**src/rtl/stopwatch_control.sv**
```systemverilog
// Stopwatch run/stop controller: debounced-edge buttons drive a run/stop FSM and a
// prescaler that emits one-cycle count pulses and clear pulses for a 60-count display.
module stopwatch_control #(
    parameter int TICK_DIV = 10
) (
    input  logic clock,
    input  logic reset,
    input  logic start_stop,
    input  logic clear_req,
    output logic count,
    output logic clear,
    output logic running
);

    localparam int W = (TICK_DIV > 1) ? $clog2(TICK_DIV) : 1;
    localparam logic [W-1:0] DIV_LAST = W'(TICK_DIV - 1);
    localparam logic [W-1:0] DIV_ONE  = W'(1);

    typedef enum logic {
        STOPPED = 1'b0,
        RUNNING = 1'b1
    } state_t;

    state_t         state_q;
    logic [W-1:0]   div_cnt_q;
    logic [W-1:0]   div_cnt_d;
    logic           ss_prev_q;
    logic           cr_prev_q;
    logic           count_q;
    logic           count_d;
    logic           clear_q;
    logic           clear_d;
    logic           ss_edge_s;
    logic           cr_edge_s;
    logic           is_run_s;
    logic           at_last_s;

    // Edge detection and next values for the prescaler and output pulses.
    always_comb begin
        ss_edge_s = start_stop & ~ss_prev_q;
        cr_edge_s = clear_req & ~cr_prev_q;
        is_run_s  = (state_q == RUNNING);
        at_last_s = (div_cnt_q == DIV_LAST);
        // A stop or clear in the terminal cycle swallows the pending pulse.
        count_d   = is_run_s & at_last_s & ~ss_edge_s & ~cr_edge_s;
        clear_d   = cr_edge_s;
        div_cnt_d = div_cnt_q;
        if (cr_edge_s) begin
            div_cnt_d = {W{1'b0}};
        end else if (is_run_s && !ss_edge_s) begin
            if (at_last_s) begin
                div_cnt_d = {W{1'b0}};
            end else begin
                div_cnt_d = div_cnt_q + DIV_ONE;
            end
        end else begin
            div_cnt_d = div_cnt_q;
        end
    end

    // FSM, prescaler, button history and registered output pulses.
    always_ff @(posedge clock) begin
        if (reset) begin
            state_q   <= STOPPED;
            div_cnt_q <= {W{1'b0}};
            ss_prev_q <= 1'b1;
            cr_prev_q <= 1'b1;
            count_q   <= 1'b0;
            clear_q   <= 1'b0;
        end else begin
            case (state_q)
                STOPPED: state_q <= ss_edge_s ? RUNNING : STOPPED;
                RUNNING: state_q <= ss_edge_s ? STOPPED : RUNNING;
                default: state_q <= STOPPED;
            endcase
            div_cnt_q <= div_cnt_d;
            ss_prev_q <= start_stop;
            cr_prev_q <= clear_req;
            count_q   <= count_d;
            clear_q   <= clear_d;
        end
    end

    assign count   = count_q;
    assign clear   = clear_q;
    assign running = (state_q == RUNNING);

endmodule

```
**config.mk**
```make
export PLATFORM = ihp-sg13g2
export DESIGN_NAME = stopwatch_control
export DESIGN_NICKNAME = d
export VERILOG_FILES = /design/src/rtl/stopwatch_control.sv
export SDC_FILE = /design/constraint.sdc
export NUM_CORES = 1
export LEC_CHECK = 0
export ABC_CLOCK_PERIOD_IN_PS = 980
export BUFFER_PORTS_ARGS = -buffer_cell sg13g2_buf_2
export CORE_AREA = 18 18 81 84
export CTS_CLUSTER_DIAMETER = 100
export DETAILED_ROUTE_END_ITERATION = 8
export DIE_AREA = 0 0 99 102
export GPL_ROUTABILITY_DRIVEN = 0
export PLACE_DENSITY = 0.32
export SLEW_MARGIN = 0
export SYNTH_ARGS = -nofsm -noshare
export SYNTH_HDL_FRONTEND = slang
export SYNTH_SLANG_ARGS = --single-unit
```
**constraint.sdc**
```tcl
create_clock -name clock -period 0.98 [get_ports clock]
set_input_delay 0.049 -clock clock [delete_from_list [all_inputs] [get_ports clock]]
set_output_delay 0.049 -clock clock [all_outputs]
set_load 0.02 [all_outputs]
```
**ihp-sg13g2_excerpts/config.mk**
```make
# Some lines of ihp-sg13g2/config.mk
# A value set with ?= is a default, which the design's own settings replace.
export DONT_USE_CELLS += \
sg13g2_lgcp_1 \
sg13g2_sighold \
sg13g2_slgcp_1 \
sg13g2_dfrbp_2
export IO_PLACER_V ?= Metal2
export IO_PLACER_H ?= Metal3
export CORE_MARGIN ?= 17.5
export PLACE_DENSITY ?= 0.65
export MIN_ROUTING_LAYER    ?= Metal2
export MAX_ROUTING_LAYER    ?= Metal5
```
**ihp-sg13g2_excerpts/tech.lef**
```lef
# Some lines of ihp-sg13g2/lef/sg13g2_tech.lef
LAYER Metal2
  TYPE ROUTING ;
  DIRECTION VERTICAL ;
  PITCH 0.48 ;
  WIDTH 0.20 ;
END Metal2
LAYER Metal3
  TYPE ROUTING ;
  DIRECTION HORIZONTAL ;
  PITCH 0.42 ;
  WIDTH 0.20 ;
END Metal3
LAYER Metal4
  TYPE ROUTING ;
  DIRECTION VERTICAL ;
  PITCH 0.48 ;
  WIDTH 0.20 ;
END Metal4
LAYER Metal5
  TYPE ROUTING ;
  DIRECTION HORIZONTAL ;
  PITCH 0.42 ;
  WIDTH 0.20 ;
END Metal5
# Some lines of ihp-sg13g2/lef/sg13g2_stdcell.lef
SITE CoreSite
  CLASS CORE ;
  SIZE 0.48 BY 3.78 ;
END CoreSite
```
**ihp-sg13g2_excerpts/setRC.tcl**
```tcl
# Some lines of ihp-sg13g2/setRC.tcl
# kohm/um and pF/um, for estimates until the routed wires are extracted.
set_layer_rc -layer Metal2 -resistance 2.53519E-03 -capacitance 1.69121E-04
set_layer_rc -layer Metal3 -resistance 1.54329E-03 -capacitance 1.82832E-04
set_layer_rc -layer Metal4 -resistance 6.31424E-04 -capacitance 1.66454E-04
set_layer_rc -layer Metal5 -resistance 6.84051E-04 -capacitance 8.57431E-05
set_wire_rc -signal -resistance 2.07259E-03 -capacitance 1.73072E-04
set_wire_rc -clock -resistance 2.48603E-03 -capacitance 1.44812E-04
```
**ihp-sg13g2_excerpts/cells.lib**
```liberty
/* An excerpt, not the whole library; the values are those that the flow read. It holds, for a
   selection of cell families, the type with the most instances after synthesis. Some cells of the
   worst setup path after synthesis are included. Some of that path's arcs have their delay table,
   in full. The other tables are samples, cut to their first index points. Other cells, attributes
   and tables are omitted. */
/* ihp-sg13g2/lib/sg13g2_stdcell_typ_1p20V_25C.lib */
library (sg13g2_stdcell_typ_1p20V_25C) {
  delay_model : table_lookup;
  capacitive_load_unit (1,pf);
  leakage_power_unit : "1pW";
  time_unit : "1ns";
  voltage_unit : "1V";
  nom_temperature : 25;
  nom_voltage : 1.2;
  operating_conditions (sg13g2_stdcell_typ_1p20V_25C) {
    process : 1;
    temperature : 25;
    voltage : 1.2;
  }
  power_lut_template (POWER_7x7ds1) {
    variable_1 : input_transition_time;
    variable_2 : total_output_net_capacitance;
  }
  lu_table_template (TIMING_DELAY_7x7ds1) {
    variable_1 : input_net_transition;
    variable_2 : total_output_net_capacitance;
  }
  power_lut_template (passive_POWER_7x1ds1) {
    variable_1 : input_transition_time;
  }
  cell (sg13g2_a21oi_1) {
    area : 9.072;
    cell_leakage_power : 114.477;
    pin (Y) {
      direction : "output";
      function : "!((A1*A2)+B1)";
      timing () {
        related_pin : "A2";
        timing_sense : negative_unate;
        timing_type : combinational;
        cell_fall (TIMING_DELAY_7x7ds1) {
          index_1 ("0.0186, 0.0966, 0.174, 0.3294, 0.6408, 1.263, 2.5074");
          index_2 ("0.001, 0.0234, 0.039, 0.0648, 0.108, 0.18, 0.3");
          values ( \
            "0.0437264, 0.138243, 0.202253, 0.307777, 0.484323, 0.777835, 1.26719", \
            "0.0725252, 0.175583, 0.240124, 0.345771, 0.522307, 0.816419, 1.30523", \
            "0.0914559, 0.207923, 0.275062, 0.381905, 0.558629, 0.85247, 1.34211", \
            "0.117786, 0.261257, 0.336195, 0.449849, 0.629933, 0.924408, 1.41415", \
            "0.153592, 0.344823, 0.436272, 0.566693, 0.762833, 1.06775, 1.55973", \
            "0.200996, 0.46861, 0.587389, 0.752247, 0.983912, 1.32493, 1.84301", \
            "0.265774, 0.637842, 0.805929, 1.027, 1.32473, 1.73945, 2.33171" \
          );
        }
      }
      internal_power () {
        related_pin : "B1";
        rise_power (POWER_7x7ds1) {
          index_1 ("0.0186, 0.0966, 0.174");
          index_2 ("0.001, 0.0234, 0.039");
          values ( \
            "0.00220478, 0.00264468, 0.0026041", \
            "0.00214634, 0.00240001, 0.00244723", \
            "0.00229774, 0.00232475, 0.00238325" \
          );
        }
      }
    }
    pin (A1) {
      direction : "input";
      capacitance : 0.00301392;
      rise_capacitance : 0.00298592;
      fall_capacitance : 0.00304192;
    }
    pin (A2) {
      direction : "input";
      capacitance : 0.00304949;
      rise_capacitance : 0.00309582;
      fall_capacitance : 0.00300316;
    }
    pin (B1) {
      direction : "input";
      capacitance : 0.00287829;
      rise_capacitance : 0.0029488;
      fall_capacitance : 0.00280779;
    }
  }
  cell (sg13g2_dfrbpq_1) {
    area : 48.9888;
    cell_leakage_power : 510.516;
    pin (Q) {
      direction : "output";
      function : "IQ";
      timing () {
        related_pin : "CLK";
        timing_sense : non_unate;
        timing_type : rising_edge;
        cell_rise (TIMING_DELAY_7x7ds1) {
          index_1 ("0.0186, 0.0966, 0.174, 0.3294, 0.6408, 1.263, 2.5074");
          index_2 ("0.001, 0.0234, 0.039, 0.0648, 0.108, 0.18, 0.3");
          values ( \
            "0.156312, 0.221556, 0.264872, 0.336742, 0.456284, 0.655461, 0.98727", \
            "0.193883, 0.259702, 0.303134, 0.374646, 0.494267, 0.693571, 1.02603", \
            "0.219552, 0.28525, 0.328671, 0.400172, 0.519756, 0.718981, 1.05283", \
            "0.258003, 0.323679, 0.367198, 0.438686, 0.558207, 0.75734, 1.0894", \
            "0.313349, 0.378983, 0.422406, 0.494019, 0.613563, 0.812697, 1.14462", \
            "0.389671, 0.455303, 0.498808, 0.570266, 0.689911, 0.889149, 1.22102", \
            "0.492522, 0.55849, 0.601935, 0.673454, 0.793027, 0.992345, 1.32417" \
          );
        }
      }
    }
    pin (CLK) {
      direction : "input";
      capacitance : 0.00276968;
      rise_capacitance : 0.00296935;
      fall_capacitance : 0.00253673;
      internal_power () {
        rise_power (passive_POWER_7x1ds1) {
          index_1 ("0.0186, 0.0966");
          values ( \
            "0.0110468, 0.0106605" \
          );
        }
      }
    }
    pin (D) {
      direction : "input";
      capacitance : 0.00141962;
      rise_capacitance : 0.00140953;
      fall_capacitance : 0.00142972;
    }
    pin (RESET_B) {
      direction : "input";
      capacitance : 0.00508666;
      rise_capacitance : 0.00509659;
      fall_capacitance : 0.00507838;
    }
    ff (IQ,IQN) {
      clear : "RESET_B'";
      clocked_on : "CLK";
      next_state : "D";
    }
  }
  cell (sg13g2_nand2b_1) {
    area : 9.072;
    cell_leakage_power : 128.618;
    pin (Y) {
      direction : "output";
      function : "!(!A_N*B)";
    }
    pin (A_N) {
      direction : "input";
      capacitance : 0.00224218;
      rise_capacitance : 0.0022721;
      fall_capacitance : 0.00221226;
    }
    pin (B) {
      direction : "input";
      capacitance : 0.00302537;
      rise_capacitance : 0.00314371;
      fall_capacitance : 0.00290704;
    }
  }
  cell (sg13g2_nand3_1) {
    area : 9.072;
    pin (Y) {
      direction : "output";
      function : "!(A*B*C)";
      timing () {
        related_pin : "B";
        timing_sense : negative_unate;
        timing_type : combinational;
        cell_fall (TIMING_DELAY_7x7ds1) {
          index_1 ("0.0186, 0.0966, 0.174, 0.3294, 0.6408, 1.263, 2.5074");
          index_2 ("0.001, 0.0234, 0.039, 0.0648, 0.108, 0.18, 0.3");
          values ( \
            "0.0533148, 0.188643, 0.281644, 0.435409, 0.692412, 1.12095, 1.83511", \
            "0.0793009, 0.223065, 0.316535, 0.470481, 0.727995, 1.15692, 1.87092", \
            "0.0964369, 0.254611, 0.349713, 0.504202, 0.761771, 1.19054, 1.9057", \
            "0.119542, 0.308527, 0.411013, 0.569884, 0.82877, 1.25777, 1.97299", \
            "0.151558, 0.395689, 0.514605, 0.689952, 0.960926, 1.39386, 2.10871", \
            "0.19783, 0.52577, 0.675432, 0.886294, 1.19177, 1.65365, 2.38264", \
            "0.268195, 0.709684, 0.911292, 1.18024, 1.55747, 2.09096, 2.88425" \
          );
        }
      }
    }
    pin (A) {
      direction : "input";
      capacitance : 0.00287977;
      rise_capacitance : 0.00291574;
      fall_capacitance : 0.0028438;
    }
    pin (B) {
      direction : "input";
      capacitance : 0.00300949;
      rise_capacitance : 0.00311491;
      fall_capacitance : 0.00290407;
    }
    pin (C) {
      direction : "input";
      capacitance : 0.00297917;
      rise_capacitance : 0.00310025;
      fall_capacitance : 0.00285809;
    }
  }
  cell (sg13g2_nor2_1) {
    area : 7.2576;
    cell_leakage_power : 82.9235;
    pin (Y) {
      direction : "output";
      function : "!(A+B)";
    }
    pin (A) {
      direction : "input";
      capacitance : 0.00304068;
      rise_capacitance : 0.00301218;
      fall_capacitance : 0.00306918;
    }
    pin (B) {
      direction : "input";
      capacitance : 0.00291906;
      rise_capacitance : 0.00299277;
      fall_capacitance : 0.00284534;
    }
  }
}
```
After elaboration in Yosys (flattened, before gate mapping)

Index checks and enable logic that the tools add are counted.

Word-level logic and storage cells: 25
Memory bits (read-only): 0
Register bits after elaboration: 9
Bits of input ports: 4
Memory bits (writable): 0
Memories kept: 0
Bits in latches: 0

Add/subtract/negate cells: 1
Eq/ne operators: 1
Reduce and logical (&&, ||, !) cells: 3
Bitwise operators: 10
Mux-type cells: 4
Divide/modulo/power cells: 0
$lt $le $gt $ge: 0
Shift operators: 0
$mul: 0

Operators by type and width:

| operator              | count |
|---|---|
| $and A1 B1 Y1         | 5 |
| $not A1 Y1            | 5 |
| $add A4 B1 Y4 const B | 1 |
| $eq A4 B4 Y1 const B  | 1 |
| $mux W4               | 1 |
| $mux W1               | 2 |
| $pmux W1 S2           | 1 |
| $reduce_or A2 Y1      | 1 |
| $logic_and A1 B1 Y1   | 1 |
| $logic_not A1 Y1      | 1 |

Depth between registers and ports, before layout

Depth after elaboration: 5
Gate-level depth with buffers: 4
Gate-level depth less buffers: 4

Worst setup path before layout

No wires, ideal clock.

Path kind: reg-to-reg
From: register state_q, in the netlist running
To: register div_cnt_q[3]
Stages on the path, launching flop included: 4
Setup slack: 186 ps
Path buffers: 0
Arrival: 669 ps
Library setup time: 125 ps
Path through: dfrbpq_1 > nand3_1 > a221oi_1 > a21oi_1

Cells in the longest elaborated chain, start to end: 1

Ends and longest elaborated chain:

| item                   | RTL line | RTL |
|---|---|---|
| start, declared        | 24       | `state_t state_q;` |
| start signal, assigned | 72       | `STOPPED: state_q <= ss_edge_s ? RUNNING : STOPPED;` |
| start signal, assigned | 73       | `RUNNING: state_q <= ss_edge_s ? STOPPED : RUNNING;` |
| $logic_and A1 B1 Y1    | 50       | `end else if (is_run_s && !ss_edge_s) begin` |
| end signal, assigned   | 65       | `div_cnt_q <= {W{1'b0}};` |
| end signal, assigned   | 76       | `div_cnt_q <= div_cnt_d;` |
| end, declared          | 25       | `logic [W-1:0] div_cnt_q;` |

No other way between the ends.
A chain may end at the register's enable or synchronous reset.

Worst setup path in the final report

From: register ss_prev_q
To: register div_cnt_q[3]

Cells in the longest elaborated chain, start to end: 4

Ends and longest elaborated chain:

| item                   | RTL line | RTL |
|---|---|---|
| start, declared        | 27       | `logic ss_prev_q;` |
| start signal, assigned | 77       | `ss_prev_q <= start_stop;` |
| $not A1 Y1             | 40       | `ss_edge_s = start_stop & ~ss_prev_q;` |
| $and A1 B1 Y1          | 40       |  |
| $logic_not A1 Y1       | 50       |  |
| $logic_and A1 B1 Y1    | 50       |  |

No other way between the ends.

Cells and area after synthesis, for the excerpt's cell types

Cells by type:

| cell             | count | area of all instances (um^2) |
|---|---|---|
| dfrbpq_1         | 9     | 440.9 |
| a21oi_1          | 3     | 27.2 |
| nand2b_1         | 3     | 27.2 |
| nor2_1           | 3     | 21.8 |
| nand3_1          | 1     | 9.1 |
| other types (13) | 18    | 192.3 |
| total            | 37    | 718.5 |

Slew, load and delay along the worst setup path after synthesis

No wires, ideal clock.

Path kind: reg-to-reg
Clock arrival at the launching flip-flop: 0.0000 ns

Arcs:

| cell     | timing arc | edges      | input transition (ns) | load (pF) | arc delay (ns) |
|---|---|---|---|---|---|
| dfrbpq_1 | CLK->Q     | rise->rise | 0.0000                | 0.0316    | 0.2353 |
| nand3_1  | B->Y       | rise->fall | 0.1361                | 0.0138    | 0.1744 |
| a221oi_1 | A2->Y      | fall->rise | 0.1447                | 0.0031    | 0.1806 |
| a21oi_1  | A2->Y      | rise->fall | 0.1127                | 0.0014    | 0.0785 |

Arrival: 0.6688 ns
Required time: 0.8549 ns
Setup slack: 0.1861 ns

==> flow_summary.toml <==
[synth]
synth_cells = 37
synth-xor-area-share = 0.0404
synth_flop_cell = "dfrbpq_1"
yosys.area.top_type = "dfrbpq_1"
synth_top_area_share = 0.614
synth_area_um2 = 719
yosys_register_bits = 9
synth_area_leaders = "dfrbpq_1 (61%), xor2_1 (4.0%), a21oi_1 (3.8%)"
synth.distinct_cells = 18
synth_compound_area_frac = 0.0581
yosysWarnings = 1
ys_seq_area_frac = 0.614
synthSimpleGateAreaFrac = 0.278
syn_avg_cell_area_um2 = 19.4
synth_comb_area_leader = "simple AND/OR/NAND/NOR gates"
synthMuxAreaShare = 0

[timing]
hold_ws_ps = 17.0
finalHoldViolations = 0
fmax_mhz = 1170
min_period_ps = 857
tightest_slew_ps = 177
maxSlewHeadroom = 0.929
drv_slew = 0
drv_fanout = 0
setup_viol = 0
rsz0062_at_grt = "false"
period_share = 0.875
skew_ps = 6.85
setup_tns_ps = 0

[floorplan]
taps = 0
dieArea_um2 = 10100
core_area_um2 = 4010
start_util = 0.179
io_pins = 7
die_h_um = 102
fp-row-count = 17
fp.dieW_um = 99

[setup_path]
r2r-end = "div_cnt_q[3]"
crit_path_end_kind = "flop"
setup.worst_path.start_class = "flop"
cp_data_required_time_ps = 1030
crit_type = "flop to flop"
path_max_fanout = 5
r2r_cells = 4
critical_path_arrival_ps = 910
reg2reg_slack_ps = 120
timing.rr.start = "ss_prev_q"

[hold_path]
worst_hold_path.endpoint = "running"
min_path_type = "input port to flop"
hold_depth = 2
min-delay-start = "reset"

[detailed_routing]
drt_iter0_markers = 17
viasPerCell = 4.75
routed_wl_um = 1050
ant_nets = 0
vias = 261
drt_first_pass_iters = 2
drc = 0
post_drt_wl_per_cell_um = 19.1

[finish]
antenna_cells = 0
drive_above_1_share = 0.218
final_cell_mix = "dfrbpq_1 (9), tiehi (9), buf_2 (9)"
syn2layout_area_growth_pct = 20.2
fin_nets = 60

[clocking]
clkTransAtPathRegs_ps = 60
cts_resized = 0
cts_tree = "built"
cts_buffers = 3
holdBufCountCts = 0
ctsRootBufferMaster = "buf_2"
cts.sinks = 9
worstSkewPairLatency_ps = 160
post-cts-setup-buffers = 0
h-tree-depth = 1
cts_buffer_depth = 2

[power]
ir_worst_vdd_mv = 1.97
p_leak_nw = 198
powerDensity_nw_per_um2 = 787
total_power_w = 0.000680

[placed_design]
port_buffers = 6
hpwl_um = 784

[run]
max_cap_violations = 0

[global_route]
grt-ovfl-total = 0
grt_max_degree = 8
grt_usage = 0.0189
grt_pass1_wl_um = 1890
grt_pass1_vias = 321
antenna_found_initial = 0

[run_status]
status = "completed"
[worst max-delay path: stages (launching register included)]
cell and delay (ps):
dfrbpq_1 180, nand2b_2 90, nand3_1 180, a221oi_1 210
a21oi_1 90
[stage by stage]
step | setup WS (ps) | area, um2 | cells | utilization
after CTS | 112 | 864 | 55 | 0.215
after floorplan | 186 | 777 | 45 | -
after global routing | 32.2 | 864 | 55 | 0.215
final | 123 | 864 | 55 | 0.215
after detailed placement | 134 | 831 | 51 | 0.207
after global placement | 114 | 831 | 51 | 0.207
[how the worst max path moves through the flow]
stage / startpoint / end / slack, ps
after floorplan: running / div_cnt_q[3] / 190
after global placement: ss_prev_q / div_cnt_q[3] / 110
after detailed placement: ss_prev_q / div_cnt_q[3] / 130
after CTS: ss_prev_q / div_cnt_q[3] / 110
after global routing: ss_prev_q / div_cnt_q[3] / 30
final: ss_prev_q / div_cnt_q[3] / 120
[where the power goes]
group	internal (W)	switching [W]
Combinational	0.0000119	0.0000149
Clock	0.0000641	0.0000875
Sequential	0.000498	0.00000322
Total	0.000574	0.000106
[layout make-up]
cell class | count | area [um2]
Clock buffer | 3 | 27.2
Multi-Input combinational cell | 27 | 270
Fill cell | 287 | 3150
Tie cell | 9 | 65.3
Timing Repair Buffer | 6 | 54.4
Sequential cell | 9 | 441
Clock inverter | 1 | 5.44
[registers in the layout, summed over array words and instances, names as in the netlist]
signal,count
running,1
count,1
ss_prev_q,1
cr_prev_q,1
div_cnt_q,4
clear,1
[cells by family after synthesis]
kind of cell	after synthesis
and+or+nand+nor	21
xor gates and xnor gates	2
DFF	9
other	1
AOI/OAI and AO/OA	4
[routing by layer]
layer / vias to the layer above / track usage / wire [um]
Metal4: 0 / 0 / 0
Metal5: - / 0 / 0
Metal1: 157 / - / -
Metal3: 0 / 0.0327 / 532
Metal2: 104 / 0.0437 / 516
[synthesized netlist by cell type (all sizes together), types with 2 or more instances]
cell type,count
dfrbpq,9
nand2b,4
or2,4
a21oi,3
nor2,3
nand2,2
nor2b,2
xor2,2
Note: power is estimated with default switching activity, not from simulation.
